<file path="src/rtl/ex_mdu_pkg.sv">
// rtl/ex_mdu_pkg.sv - opcode/state encodings and helpers shared by the multiply/divide unit
package ex_mdu_pkg;

    typedef enum logic [1:0] {
        MDU_MUL_LO = 2'b00,
        MDU_MUL_HI = 2'b01,
        MDU_DIVU   = 2'b10,
        MDU_REMU   = 2'b11
    } mdu_op_e;

    typedef enum logic [1:0] {
        MDU_IDLE = 2'b00,
        MDU_CALC = 2'b01,
        MDU_DONE = 2'b10
    } mdu_state_e;

    localparam logic ENABLE  = 1'b1;
    localparam logic DISABLE = 1'b0;

    function automatic logic is_div(input mdu_op_e op);
        return (op == MDU_DIVU) || (op == MDU_REMU);
    endfunction

endpackage

</file>
<file path="src/rtl/mdu_divstep.sv">
// rtl/mdu_divstep.sv - one combinational restoring-division step on an already shifted remainder
module mdu_divstep #(
    parameter int WIDTH = 16
) (
    input  logic [WIDTH:0]   i_rem,
    input  logic [WIDTH-1:0] i_divisor,
    output logic [WIDTH-1:0] o_rem,
    output logic             o_qbit
);

    logic [WIDTH-1:0] w_diff;

    // When the subtraction succeeds the difference is below the divisor, so WIDTH bits hold it.
    assign o_qbit = (i_rem >= {1'b0, i_divisor});
    assign w_diff = i_rem[WIDTH-1:0] - i_divisor;
    assign o_rem  = o_qbit ? w_diff : i_rem[WIDTH-1:0];

endmodule

</file>
<file path="src/rtl/ex_mdu.sv">
// rtl/ex_mdu.sv - multi-cycle unsigned multiply/divide unit with pipeline stall and write-back tag
module ex_mdu
    import ex_mdu_pkg::*;
#(
    parameter int WIDTH      = 16,
    parameter int REG_ADDR_W = 4
) (
    input  logic                  clk,
    input  logic                  rst,
    input  logic                  start_i,
    input  logic [1:0]            op_i,
    input  logic [WIDTH-1:0]      operand1_i,
    input  logic [WIDTH-1:0]      operand2_i,
    input  logic [REG_ADDR_W-1:0] writeRegAddr_i,
    input  logic                  flush_i,
    output logic [WIDTH-1:0]      result_o,
    output logic                  valid_o,
    output logic [REG_ADDR_W-1:0] writeRegAddr_o,
    output logic                  div_by_zero_o,
    output logic                  busy_o,
    output logic                  stall_o
);

    localparam int CNT_W = $clog2(WIDTH);

    mdu_state_e              r_state;
    mdu_state_e              w_state_nxt;
    mdu_op_e                 r_op;
    mdu_op_e                 w_op_in;
    logic [CNT_W-1:0]        r_cnt;
    logic [2*WIDTH-1:0]      r_prod;
    logic [WIDTH-1:0]        r_rem;
    logic [WIDTH-1:0]        r_opnd;
    logic [WIDTH-1:0]        r_result;
    logic [REG_ADDR_W-1:0]   r_tag;
    logic [REG_ADDR_W-1:0]   r_tag_out;
    logic                    r_dbz;

    logic                    w_accept;
    logic                    w_zero_div;
    logic                    w_last;
    logic [WIDTH:0]          w_sum;
    logic [2*WIDTH-1:0]      w_prod_nxt;
    logic [WIDTH:0]          w_rem_shift;
    logic [WIDTH-1:0]        w_rem_nxt;
    logic                    w_qbit;
    logic [WIDTH-1:0]        w_quo_nxt;
    logic [WIDTH-1:0]        w_final;

    assign w_op_in    = mdu_op_e'(op_i);
    assign w_accept   = (r_state != MDU_CALC) && start_i && !flush_i;
    assign w_zero_div = is_div(w_op_in) && (operand2_i == '0);
    assign w_last     = (r_cnt == CNT_W'(WIDTH - 1));

    // Multiply: multiplier sits in the low half of r_prod and shifts out as the product shifts in.
    assign w_sum      = {1'b0, r_prod[2*WIDTH-1:WIDTH]} + (r_prod[0] ? {1'b0, r_opnd} : '0);
    assign w_prod_nxt = {w_sum, r_prod[WIDTH-1:1]};

    // Divide: dividend shifts out of the low half of r_prod as quotient bits shift in.
    assign w_rem_shift = {r_rem, r_prod[WIDTH-1]};
    assign w_quo_nxt   = {r_prod[WIDTH-2:0], w_qbit};

    mdu_divstep #(
        .WIDTH     (WIDTH)
    ) u_divstep (
        .i_rem     (w_rem_shift),
        .i_divisor (r_opnd),
        .o_rem     (w_rem_nxt),
        .o_qbit    (w_qbit)
    );

    always_comb begin
        w_final = w_prod_nxt[WIDTH-1:0];
        case (r_op)
            MDU_MUL_LO: w_final = w_prod_nxt[WIDTH-1:0];
            MDU_MUL_HI: w_final = w_prod_nxt[2*WIDTH-1:WIDTH];
            MDU_DIVU:   w_final = w_quo_nxt;
            MDU_REMU:   w_final = w_rem_nxt;
            default:    w_final = w_prod_nxt[WIDTH-1:0];
        endcase
    end

    always_ff @(posedge clk or posedge rst) begin
        if (rst) begin
            r_state <= MDU_IDLE;
        end else begin
            r_state <= w_state_nxt;
        end
    end

    always_comb begin
        w_state_nxt = r_state;
        busy_o      = DISABLE;
        valid_o     = DISABLE;
        stall_o     = w_accept;
        case (r_state)
            MDU_CALC: begin
                busy_o  = ENABLE;
                stall_o = ENABLE;
                if (flush_i) begin
                    w_state_nxt = MDU_IDLE;
                end else if (w_last) begin
                    w_state_nxt = MDU_DONE;
                end
            end
            default: begin
                valid_o = (r_state == MDU_DONE);
                if (w_accept) begin
                    w_state_nxt = w_zero_div ? MDU_DONE : MDU_CALC;
                end else begin
                    w_state_nxt = MDU_IDLE;
                end
            end
        endcase
    end

    always_ff @(posedge clk or posedge rst) begin
        if (rst) begin
            r_op      <= MDU_MUL_LO;
            r_cnt     <= '0;
            r_prod    <= '0;
            r_rem     <= '0;
            r_opnd    <= '0;
            r_result  <= '0;
            r_tag     <= '0;
            r_tag_out <= '0;
            r_dbz     <= DISABLE;
        end else if (w_accept) begin
            r_op  <= w_op_in;
            r_tag <= writeRegAddr_i;
            r_cnt <= '0;
            r_rem <= '0;
            r_dbz <= w_zero_div;
            if (is_div(w_op_in)) begin
                r_opnd <= operand2_i;
                r_prod <= {{WIDTH{1'b0}}, operand1_i};
            end else begin
                r_opnd <= operand1_i;
                r_prod <= {{WIDTH{1'b0}}, operand2_i};
            end
            if (w_zero_div) begin
                r_result  <= (w_op_in == MDU_DIVU) ? '1 : operand1_i;
                r_tag_out <= writeRegAddr_i;
            end
        end else if ((r_state == MDU_CALC) && !flush_i) begin
            r_cnt <= r_cnt + CNT_W'(1);
            if (is_div(r_op)) begin
                r_rem               <= w_rem_nxt;
                r_prod[WIDTH-1:0]   <= w_quo_nxt;
            end else begin
                r_prod <= w_prod_nxt;
            end
            if (w_last) begin
                r_result  <= w_final;
                r_tag_out <= r_tag;
            end
        end
    end

    assign result_o       = r_result;
    assign writeRegAddr_o = r_tag_out;
    assign div_by_zero_o  = r_dbz && (r_state == MDU_DONE);

endmodule
</file>
<file path="config.mk">
export PLATFORM = ihp-sg13g2
export DESIGN_NAME = ex_mdu
export DESIGN_NICKNAME = d
export VERILOG_FILES = /design/src/rtl/ex_mdu_pkg.sv /design/src/rtl/mdu_divstep.sv /design/src/rtl/ex_mdu.sv
export SDC_FILE = /design/constraint.sdc
export NUM_CORES = 1
export LEC_CHECK = 0
export ABC_AREA = 1
export BUFFER_PORTS_ARGS = -buffer_cell sg13g2_buf_4
export CAP_MARGIN = 0
export CELL_PAD_IN_SITES_DETAIL_PLACEMENT = 0
export CELL_PAD_IN_SITES_GLOBAL_PLACEMENT = 1
export CORE_ASPECT_RATIO = 0.5
export CORE_MARGIN = 18
export CORE_UTILIZATION = 42
export CTS_BUF_LIST = sg13g2_buf_16
export DETAILED_ROUTE_END_ITERATION = 6
export PLACE_DENSITY = 0.76
export SLEW_MARGIN = 10
export SYNTH_ARGS = -nofsm -noshare
export SYNTH_HDL_FRONTEND = slang
export SYNTH_SLANG_ARGS = --single-unit
export TNS_END_PERCENT = 50
</file>
<file path="constraint.sdc">
create_clock -name clk -period 2.05 [get_ports clk]
set_clock_uncertainty 0.15 [all_clocks]
set_input_delay 0.1025 -clock clk [delete_from_list [all_inputs] [get_ports clk]]
set_output_delay 0.1025 -clock clk [all_outputs]
set_load 0.02 [all_outputs]
</file>
==> results of run 1 <==
[worst max-delay path, delay by kind of cell, from the launching register on]
family | cells | cell delay, ns
DFF | 1 | 0.19
AOI/OAI and AO/OA | 2 | 0.19
xor gates and xnor gates | 1 | 0.12
and+or+nand+nor | 10 | 0.60
buffers and inverters | 16 | 1.08
[through the flow]
stage,std cells,TNS [ns],hold slack [ns],instance area [um2],worst slack (ns)
after floorplan,878,-0.6449,0.07556,11600,-0.06546
after global placement,1101,-6.242,0.1223,13690,-0.2781
after detailed placement,1101,-8.237,0.1327,13690,-0.3365
after CTS,1178,-7.109,0.001751,15040,-0.2760
after global routing,1188,-17.32,0.01138,15150,-0.6297
final,1188,-9.531,0.02262,15150,-0.3996
[Yosys cell counts (all sizes together)]
master,n,area [um2]
nand2,195,1557
nor2,53,391.9
a21o,11,139.7
inv,116,655.0
xnor2,23,333.8
nand2b,15,136.1
mux2,8,145.2
nor3,17,154.2
a22oi,35,379.7
xor2,10,145.2
buf,41,388.3
a221oi,15,217.7
a21oi,62,562.5
dfrbpq,97,4752
nor2b,10,90.72
and2,2,18.14
nand3b,1,12.70
nor4,2,21.77
o21ai,102,925.3
nand3,62,562.5
nand4,1,10.89
[metal layers]
metal / share of wire / GRT usage / wire length, um
Metal2: 0.47 / 0.2086 / 14210
Metal3: 0.51 / 0.1800 / 15320
Metal4: 0.022 / 0.001562 / 663
Metal5: 0 / 0 / 0
[what timing repair did]
action	4_1_cts	5_1_grt
setup buffers	41	19
endpoints found under the hold margin	6	0
setup endpoints to repair	39	42
pin swaps	12	15
resized for setup	36	13
hold buffers	6	0
[logic make-up (layout without fill, tap and decap cells)]
family,count (synthesis),in the layout,synth area share
AND/OR/NAND/NOR,358,358,0.2548
AO/OA/AOI/OAI,225,225,0.1918
buffers and inverters,157,467,0.08994
flip-flops,97,97,0.4096
XOR/XNOR,33,33,0.04129
multiplexers,8,8,0.01251
[state kept, by name (all words and copies together) (netlist names)]
register and count:
r_prod 32, r_opnd 16, r_rem 16, result_o 16
r_cnt 4, r_tag 4, writeRegAddr_o 4, r_op 2
r_state 2, r_dbz 1
[layout make-up]
class                      instances  area share
clock buffer                      17     0.05089
clock inverter                    15    0.005389
inverter                         116     0.04335
multi-input combinational        624      0.3924
sequential                        97      0.3140
timing repair buffer             319      0.1940
[where the power goes]
group / switching [mW] / internal, mW
clock: 0.626 / 1.22
combinational: 1.57 / 1.19
sequential: 0.290 / 3.29
total: 2.48 / 5.70
[path summary, 6_finish.rpt]
| kind | start | end | slack [ns] |
|---|---|---|---|
| worst max-delay path | r_opnd[0]$_DFFE_PP0P_ | result_o[5]$_DFFE_PP0P_ | -0.40 |
| min in group asynchronous | rst | r_prod[15]$_DFFE_PP0P_ | 0.16 |
| max in group asynchronous | rst | r_prod[31]$_DFFE_PP0P_ | 1.18 |
| worst min register to register | r_cnt[3]$_DFFE_PP0P_ | r_cnt[3]$_DFFE_PP0P_ | 0.14 |
| worst max register to register | r_opnd[0]$_DFFE_PP0P_ | result_o[5]$_DFFE_PP0P_ | -0.40 |
| worst min-delay path | operand1_i[11] | result_o[11]$_DFFE_PP0P_ | 0.02 |
==> results_dict.tcl, run 1 <==
set metrics [dict create \
    cts_tree "done" \
    detail_route.iter0.violations 338 \
    start_util 0.4359 \
    timing_hold_violations_final 0 \
    critical_path_class "flop to flop" \
    finalSetupViolCount 36 \
    syn_inst 878 \
    holdPathStages 5 \
    antenna_violations_before_repair 0 \
    synthesized_flop_and_latch_total 97 \
    area_growth_pct 30.61 \
    track_usage 0.09695 \
    synth_nets 920 \
    maxSlewViolCount 0 \
    wirelength_mm 30.20 \
    portBuffers 65 \
    syn-cell-area_um2 11600 \
    finalCoreUtilization 0.5693 \
    residual_drc_count 0 \
    clock-root-buffer "buf_16" \
    grt_pass1_vias 7016 \
    die-width_um 271.0 \
    run_status "finished, violations left" \
    highest_count_cells_in_the_layout_ignoring_fill_and_taps "226 x buf_1, 127 x inv_1, 122 x nand2_1" \
    yosysWarningCount 1 \
    path_category_of_the_worst_min_delay_check "input pin to flop" \
    cp.arrival_ns 2.39 \
    rows 30 \
    cts-htree-levels 4 \
    cts_made_buffers 17 \
    mostFrequentLayoutCell "buf_1" \
    synth_cell_type_count 28 \
    tap-cell-count 0 \
    yosysSeqAreaShare 0.4096 \
    globalRouteOverflowTotal 0 \
    clock_sink_count 97 \
    clk_transition_reported_paths_ns 0.03 \
    max_slew.worst_pin.slew_ns 0.4240 \
    worst_slew_margin_rel 0.8309 \
    power_per_cell_area_nw_per_um2 540.3 \
    largest_incremental_delay_on_the_critical_path_ns 0.19 \
    top_level_ports 66 \
    wl_per_cell_um 25.42 \
    worst-endpoint-required_ns 1.99 \
    cpMaxStageDelayCell "dfrbpq_1" \
    maximum_number_of_pins_on_one_net_before_global_route_repair 17 \
    design_power_total_mw 8.186 \
    globalplace.congestion 0.5001 \
    first_pass_iters 5 \
    antenna_cells_inserted 0 \
    rsz0062_at_grt "yes" \
    reg2reg_depth 29 \
    register_area_um2 4757 \
    min_period_over_period 1.195 \
    timing.critical_path.to_type "flop" \
    peak_clock_frequency_supported_by_timing_ghz 0.4082 \
    place.detailed.hpwl_mm 24.08 \
    synth_area_per_cell_um2 13.21 \
    design.final.nets 1217 \
    violations "fanout limit, setup timing" \
    power.ir.vdd_worst_mv 23.03 \
    floorplan.core_area_um2 26620 \
    die_y_um 153.5 \
    cts_max_path_buffers 2 \
    max_cap_viol_count 0 \
    pins_over_their_fanout_limit 1 \
    leakage_nw 802.6 \
    crit_top_cell "buf_1" \
    worstPathMaxFanout 2 \
    final_antenna_net_count 0 \
    area_taken_by_multi_input_logic_gates_um2 5946 \
    layout_cell_share_with_drive_strength_beyond_1 0.1591 \
    startpoint_type "flop" \
    clock_latency_ns 0.22 \
    period_minus_slack_ns 2.450 \
    fillerInstances 1528 \
    vias 6780 \
    crit_path_setup_slack_layout_ns -0.3996 \
    grt_first_pass_wirelength_mm 46.58 \
    route.detailed.vias_per_inst 5.707 \
    design.die.area_um2 41610 \
]
Power figures use the tool's default switching activity.
==> run 2, diff against run 1 <==
SKIP_LAST_GASP = 1   (was not set)
==> run 2 against run 1 <==
  * Maximum frequency fell by 0.33%
  * Power barely moved
  * Setup slack got worse by 0.0080 ns
  * Combinational power barely moved
  * The flow still finishes with violations (fanout limit, setup timing)
==> results_dict.tcl, run 2 (synthesized netlist as in run 1, its figures left out) <==
set metrics [dict create \
    run_status "finished, violations left" \
    violations "fanout limit, setup timing" \
    antenna_cells_inserted 0 \
    placed_cells_incl_taps 1101 \
    max_cap_viol_count 0 \
    cp.arrival_ns 2.39 \
    sequentialPowerShare 0.437 \
    start_util 0.4359 \
    metal2_usage 0.2086 \
    cts_max_path_buffers 2 \
    design.die.area_um2 41610 \
    power.internal_mw 5.705 \
    metal4_routing_resource_usage_after_global_routing 0.001562 \
    layout.cell_area.non_filler_um2 15160 \
    globalRouteOverflowTotal 0 \
    rows 30 \
    startpoint_type "flop" \
    path_delay_family "buffers and inverters" \
    global_route.usage.metal3 0.1800 \
    portBuffers 65 \
    rrSetupSlack_ns -0.41 \
    rsz0062_at_grt "yes" \
    tap-cell-count 0 \
    detail_route.iter0.violations 348 \
    globalplace.congestion 0.5001 \
    power.net_switching_mw 2.475 \
    clk_transition_reported_paths_ns 0.03 \
    crit_path_setup_slack_layout_ns -0.4076 \
    period_minus_slack_ns 2.458 \
    path_category_of_the_worst_min_delay_check "input pin to flop" \
    power_per_cell_area_nw_per_um2 539.7 \
    cp.buffers_inverters 16 \
    wirelength_mm 30.17 \
    finalSetupTns_ns -9.751 \
    min_period_over_period 1.199 \
    timing.critical_path.to_type "flop" \
    clock_sink_count 97 \
    timing_hold_violations_final 0 \
    route.detailed.vias_per_inst 5.731 \
    comb_power_share 0.337 \
    highest_count_cells_in_the_layout_ignoring_fill_and_taps "230 x buf_1, 127 x inv_1, 126 x nand2_1" \
    vias 6820 \
    final_antenna_net_count 0 \
    floorplan.core_area_um2 26620 \
    mostFrequentLayoutCell "buf_1" \
    first_pass_iters 4 \
    wl_per_cell_um 25.35 \
    largest_reg_flops 32 \
    dpl_cell_area_um2 13690 \
    die-width_um 271.0 \
    cts-htree-levels 4 \
    power.ir.vdd_worst_mv 23.04 \
    die_y_um 153.5 \
    worst_slew_margin_rel 0.8314 \
    track_usage 0.09695 \
    worstSetupStartpoint "r_opnd[0]$_DFFE_PP0P_" \
    clock_latency_ns 0.22 \
    grt_most_used_layer "Metal2" \
    max_slew.worst_pin.slew_ns 0.4228 \
    cpMaxStageDelayCell "dfrbpq_1" \
    top_level_ports 66 \
    crit_cells 29 \
    worst-endpoint-required_ns 1.99 \
    crit_path_capture "result_o[5]$_DFFE_PP0P_" \
    reg2reg_depth 29 \
    maximum_number_of_pins_on_one_net_before_global_route_repair 17 \
    area_growth_pct 30.67 \
    peak_clock_frequency_supported_by_timing_ghz 0.4069 \
    cts_made_buffers 17 \
    pins_over_their_fanout_limit 1 \
    switching_share 0.3025 \
    crit_top_cell "buf_1" \
    grt_pass1_vias 7017 \
    regMostFlops "r_prod" \
    leakage_nw 801.3 \
    layout.cells.non_filler 1190 \
    design.final.nets 1219 \
    clock-root-buffer "buf_16" \
    layout_cell_share_with_drive_strength_beyond_1 0.1538 \
    largest_incremental_delay_on_the_critical_path_ns 0.19 \
    grt_first_pass_wirelength_mm 46.58 \
    reg2reg_end "result_o[5]$_DFFE_PP0P_" \
    worstPathMaxFanout 2 \
    residual_drc_count 0 \
    maxSlewViolCount 0 \
    crit-reg2reg-launch "r_opnd[0]$_DFFE_PP0P_" \
    fillerInstances 1533 \
    critical_path_class "flop to flop" \
    antenna_violations_before_repair 0 \
    p_clk_frac 0.225 \
    cts_tree "done" \
    finalSetupViolCount 36 \
    place.detailed.hpwl_mm 24.08 \
]
-- run 2: changes by cell type in the layout (fill, tap and decap cells not counted), sizes merged --
cell | before | now
buf | 330 | 332
-- run 2: layer usage --
layer   wire length [um]  vias up
Metal5                 1        -
Metal4               796        2
Metal3             15290      166
Metal2             14090     3055
Metal1                 -     3597
-- run 2: how the worst min path moves through the flow --
| stage | start | endpoint | slack (ns) | depth (start not counted) |
|---|---|---|---|---|
| after floorplan | op_i[0] | r_op[0]$_DFFE_PP0P_ | 0.08 | 2 |
| after global placement | r_cnt[3]$_DFFE_PP0P_ | r_cnt[3]$_DFFE_PP0P_ | 0.12 | 2 |
| after detailed placement | r_cnt[3]$_DFFE_PP0P_ | r_cnt[3]$_DFFE_PP0P_ | 0.13 | 2 |
| after CTS | op_i[1] | r_op[1]$_DFFE_PP0P_ | 0.002 | 3 |
| after global routing | op_i[1] | r_op[1]$_DFFE_PP0P_ | 0.01 | 3 |
| final | operand1_i[11] | result_o[11]$_DFFE_PP0P_ | 0.02 | 5 |
-- run 2: power by group through the flow --
stage | registers [mW] | clock network, mW | logic (mW)
global placement | 3.58 | 0 | 2.49
finish | 3.58 | 1.84 | 2.76
global route | 3.63 | 1.93 | 3.06
detailed placement | 3.59 | 0 | 2.53
CTS | 3.58 | 1.86 | 2.67
floorplan | 3.59 | 0 | 1.40
-- run 2: stage by stage --
stage	total power [mW]	hold slack, ns	util	setup slack (ns)
after detailed placement	6.116	0.1327	0.5142	-0.3365
after global placement	6.074	0.1223	0.5142	-0.2781
final	8.181	0.02291	0.5695	-0.4076
after floorplan	4.992	0.07556	-	-0.06546
after CTS	8.105	0.001751	0.5640	-0.2760
after global routing	8.621	0.01138	0.5695	-0.6388
-- run 2: cell type report --
type | count | area [um2] | share of cell area
multi-input combinational | 624 | 5931 | 0.3913
sequential | 97 | 4757 | 0.3138
timing repair buffer | 321 | 2961 | 0.1953
clock buffer | 17 | 771.1 | 0.05087
inverter | 116 | 656.8 | 0.04333
clock inverter | 15 | 81.65 | 0.005386
-- run 2: worst register-to-register path, delay by kind of cell, from the launching register on --
kind / cells / stage delay, ns
xor+xnor: 1 / 0.12
compound gates: 2 / 0.19
flops: 1 / 0.19
buf+inv: 16 / 1.08
simple gates: 10 / 0.61
-- run 2: what timing repair did --
item,4_1_cts,5_1_grt
hold buffers,6,0
setup endpoints to repair,39,42
resized for setup,27,14
pin swaps,12,13
setup buffers,41,19
cloned,0,0
endpoints found under the hold margin,6,0
==> run 3, diff against run 2 <==
ABC_AREA = not set   (was 1)
CORE_UTILIZATION = 43   (was 42)
==> run 3 against run 2 <==
  * The flow still finishes with violations (fanout limit, setup timing)
  * Largest cell class unchanged
  * Setup slack better by 0.27 ns
  * Core utilization grew 1.3 points
  * Synthesized cell count grew 13%
  * Count of clock-buffer cells in the layout unchanged
  * Worst hold slack gained 0.0061 ns
  * Combinational power shrank 18%
  * Non-clock buffer count grew 53
  * Sequential power down 8.4%
  * Routed wire length increased by 31%
  * Maximum frequency up 12%
  * Critical path depth fell by 16
==> results_dict.tcl, run 3 <==
set metrics [dict create \
    first_pass_iters 6 \
    die_y_um 161.4 \
    wirelength_mm 39.52 \
    die-width_um 286.8 \
    cp.arrival_ns 2.10 \
    pre_cts_ws_ns -0.2115 \
    cts-htree-levels 4 \
    top_level_ports 66 \
    power.ir.vdd_worst_mv 5.598 \
    run_status "finished, violations left" \
    startpoint_type "flop" \
    worst_slew_margin_rel 0.8769 \
    globalplace.congestion 0.5347 \
    yosysWarningCount 1 \
    clock-root-buffer "buf_16" \
    clock_latency_ns 0.22 \
    dominantRegCellSynth "dfrbpq_1" \
    crit_path_setup_slack_layout_ns -0.1348 \
    grt_most_used_layer "Metal2" \
    leakage_nw 894.2 \
    globalRouteOverflowTotal 0 \
    synth_top_cells_by_area "dfrbpq_1 35%, o21ai_1 8.8%, nand2_1 7.0%" \
    synth_cell_type_count 36 \
    antenna_cells_inserted 0 \
    maxSlewViolCount 0 \
    design.die.area_um2 46280 \
    grt_pass1_vias 8338 \
    pins_over_their_fanout_limit 1 \
    residual_drc_count 0 \
    grt_first_pass_wirelength_mm 58.62 \
    synth_area_per_cell_um2 13.66 \
    metal2_usage 0.2414 \
    mostFrequentLayoutCell "buf_1" \
    largest_incremental_delay_on_the_critical_path_ns 0.23 \
    finalSetupViolCount 13 \
    highest_count_cells_in_the_layout_ignoring_fill_and_taps "234 x buf_1, 131 x o21ai_1, 128 x nand2_1" \
    timing.critical_path.to_type "flop" \
    antenna_violations_before_repair 0 \
    design.final.nets 1342 \
    path_category_of_the_worst_min_delay_check "input pin to flop" \
    period_minus_slack_ns 2.185 \
    syn-cell-area_um2 13520 \
    worst-endpoint-required_ns 1.97 \
    max_cap_viol_count 0 \
    cts_tree "done" \
    worstPathMaxFanout 6 \
    synth_top_area_frac 0.3515 \
    max_slew.worst_pin.slew_ns 0.3088 \
    routedLengthmetal2_mm 17.87 \
    final_antenna_net_count 0 \
    yosysSeqAreaShare 0.3515 \
    layout_cell_share_with_drive_strength_beyond_1 0.1577 \
    timing_hold_violations_final 0 \
    rsz0062_at_grt "yes" \
    syn_inst 990 \
    finalSetupTns_ns -0.4303 \
    portBuffers 65 \
    clock_sink_count 97 \
    violations "fanout limit, setup timing" \
    critical_path_class "flop to flop" \
    cp_cell_sequence "buf_8 -> nor2_2 -> o21ai_1 -> buf_2 -> nand2_2 -> or3_1 -> buf_2 -> a221oi_1 -> nor4_2 -> and3_1 -> o21ai_1 -> nand4_1 -> a221oi_1" \
    floorplan.core_area_um2 30250 \
    global_route.usage.metal3 0.1978 \
    cell_taking_the_most_area_after_synthesis "dfrbpq_1" \
    detail_route.iter0.violations 622 \
    layout.cell_area.non_filler_um2 17620 \
    area_growth_pct 30.30 \
    dpl_cell_area_um2 15680 \
    finalCoreUtilization 0.5824 \
    cpMaxStageDelayCell "nand4_1" \
    metal3_wirelength_mm 19.39 \
    metal4_routing_resource_usage_after_global_routing 0.002719 \
    place.detailed.hpwl_mm 30.93 \
    yosys.cell_count.top_type "o21ai_1" \
    synthTopCellsByCount "131 x o21ai_1, 130 x nand2_1, 97 x dfrbpq_1" \
    synthesized_flop_and_latch_total 97 \
    clk_transition_reported_paths_ns 0.03 \
    largest_reg_flops 32 \
    vias 8495 \
    cts_made_buffers 17 \
    power_per_cell_area_nw_per_um2 421.8 \
    rows 32 \
    maximum_number_of_pins_on_one_net_before_global_route_repair 17 \
    regMostFlops "r_prod" \
    wl_per_cell_um 30.10 \
    route.detailed.vias_per_inst 6.470 \
    track_usage 0.1099 \
    synth_nets 1032 \
    peak_clock_frequency_supported_by_timing_ghz 0.4577 \
    tap-cell-count 0 \
    cts_max_path_buffers 2 \
    routed_length_on_metal4_mm 2.004 \
    min_period_over_period 1.066 \
    start_util 0.4469 \
]
[run 3: cell types whose count changed in the layout (fill, tap and decap cells not counted), moves of 14 or more]
cell / delta
nor4_2: +16
buf_2: +30
mux2_1: +41
o21ai_1: +29
a21o_1: +20
nand2_2: -67
xnor2_1: +14
inv_1: -66
nand3_1: -37
and2_1: +25
[run 3: worst max-delay path: cells and delay by family, from the launching register on]
kind / cells / cell delay [ns]
buf+inv: 3 / 0.31
simple gates: 6 / 0.71
flops: 1 / 0.21
compound gates: 4 / 0.64
[run 3: final cells by class]
type | count | area (um2)
clock inverters | 15 | 81.65
inverters | 48 | 264.9
fillers | 1696 | 12630
repair buffers | 374 | 3612
multi-input cells | 762 | 8110
clock buffers | 17 | 771.1
flip-flops and latches | 97 | 4776
[run 3: repair_timing]
action                                 in CTS  in global routing
setup buffers                              22                 28
setup endpoints to repair                  21                 33
pin swaps                                  37                 55
resized for setup                          37                 42
endpoints found under the hold margin      22                  0
hold buffers                               17                  0
[run 3: final timing paths]
path,from,end,slack (ns),cells after the start
max,r_opnd[5]$_DFFE_PP0P_,result_o[6]$_DFFE_PP0P_,-0.13,13
min,operand2_i[13],r_opnd[13]$_DFFE_PP0P_,0.03,4
max reg2reg,r_opnd[5]$_DFFE_PP0P_,result_o[6]$_DFFE_PP0P_,-0.13,13
min reg2reg,result_o[5]$_DFFE_PP0P_,result_o[5]$_DFFE_PP0P_,0.15,2
max in group asynchronous,rst,r_prod[26]$_DFFE_PP0P_,1.03,4
min in group asynchronous,rst,result_o[0]$_DFFE_PP0P_,0.04,2
[run 3: report_power, final]
part	internal (mW)	total [mW]	switching, mW
logic	0.989	2.27	1.28
registers	3.05	3.28	0.232
clock network	1.22	1.88	0.660
[run 3: cells by family after synthesis]
group,share of synthesized area
flops,0.3515
simple gates,0.2408
compound gates,0.2156
buf+inv,0.07302
mux,0.06859
xor+xnor,0.05047
[run 3: routing by layer]
| layer | up-vias | part of all wire |
|---|---|---|
| Metal5 | - | 0.0065 |
| Metal3 | 347 | 0.49 |
| Metal4 | 14 | 0.051 |
| Metal2 | 3965 | 0.45 |
| Metal1 | 4169 | - |
[run 3: stage by stage]
step | power [mW] | std cells | hold slack (ns)
after floorplan | 4.418 | 990 | 0.04807
after global placement | 5.294 | 1218 | 0.1278
after detailed placement | 5.322 | 1218 | 0.1353
after CTS | 7.311 | 1287 | 0.006520
after global routing | 7.735 | 1313 | 0.008511
final | 7.430 | 1313 | 0.02898
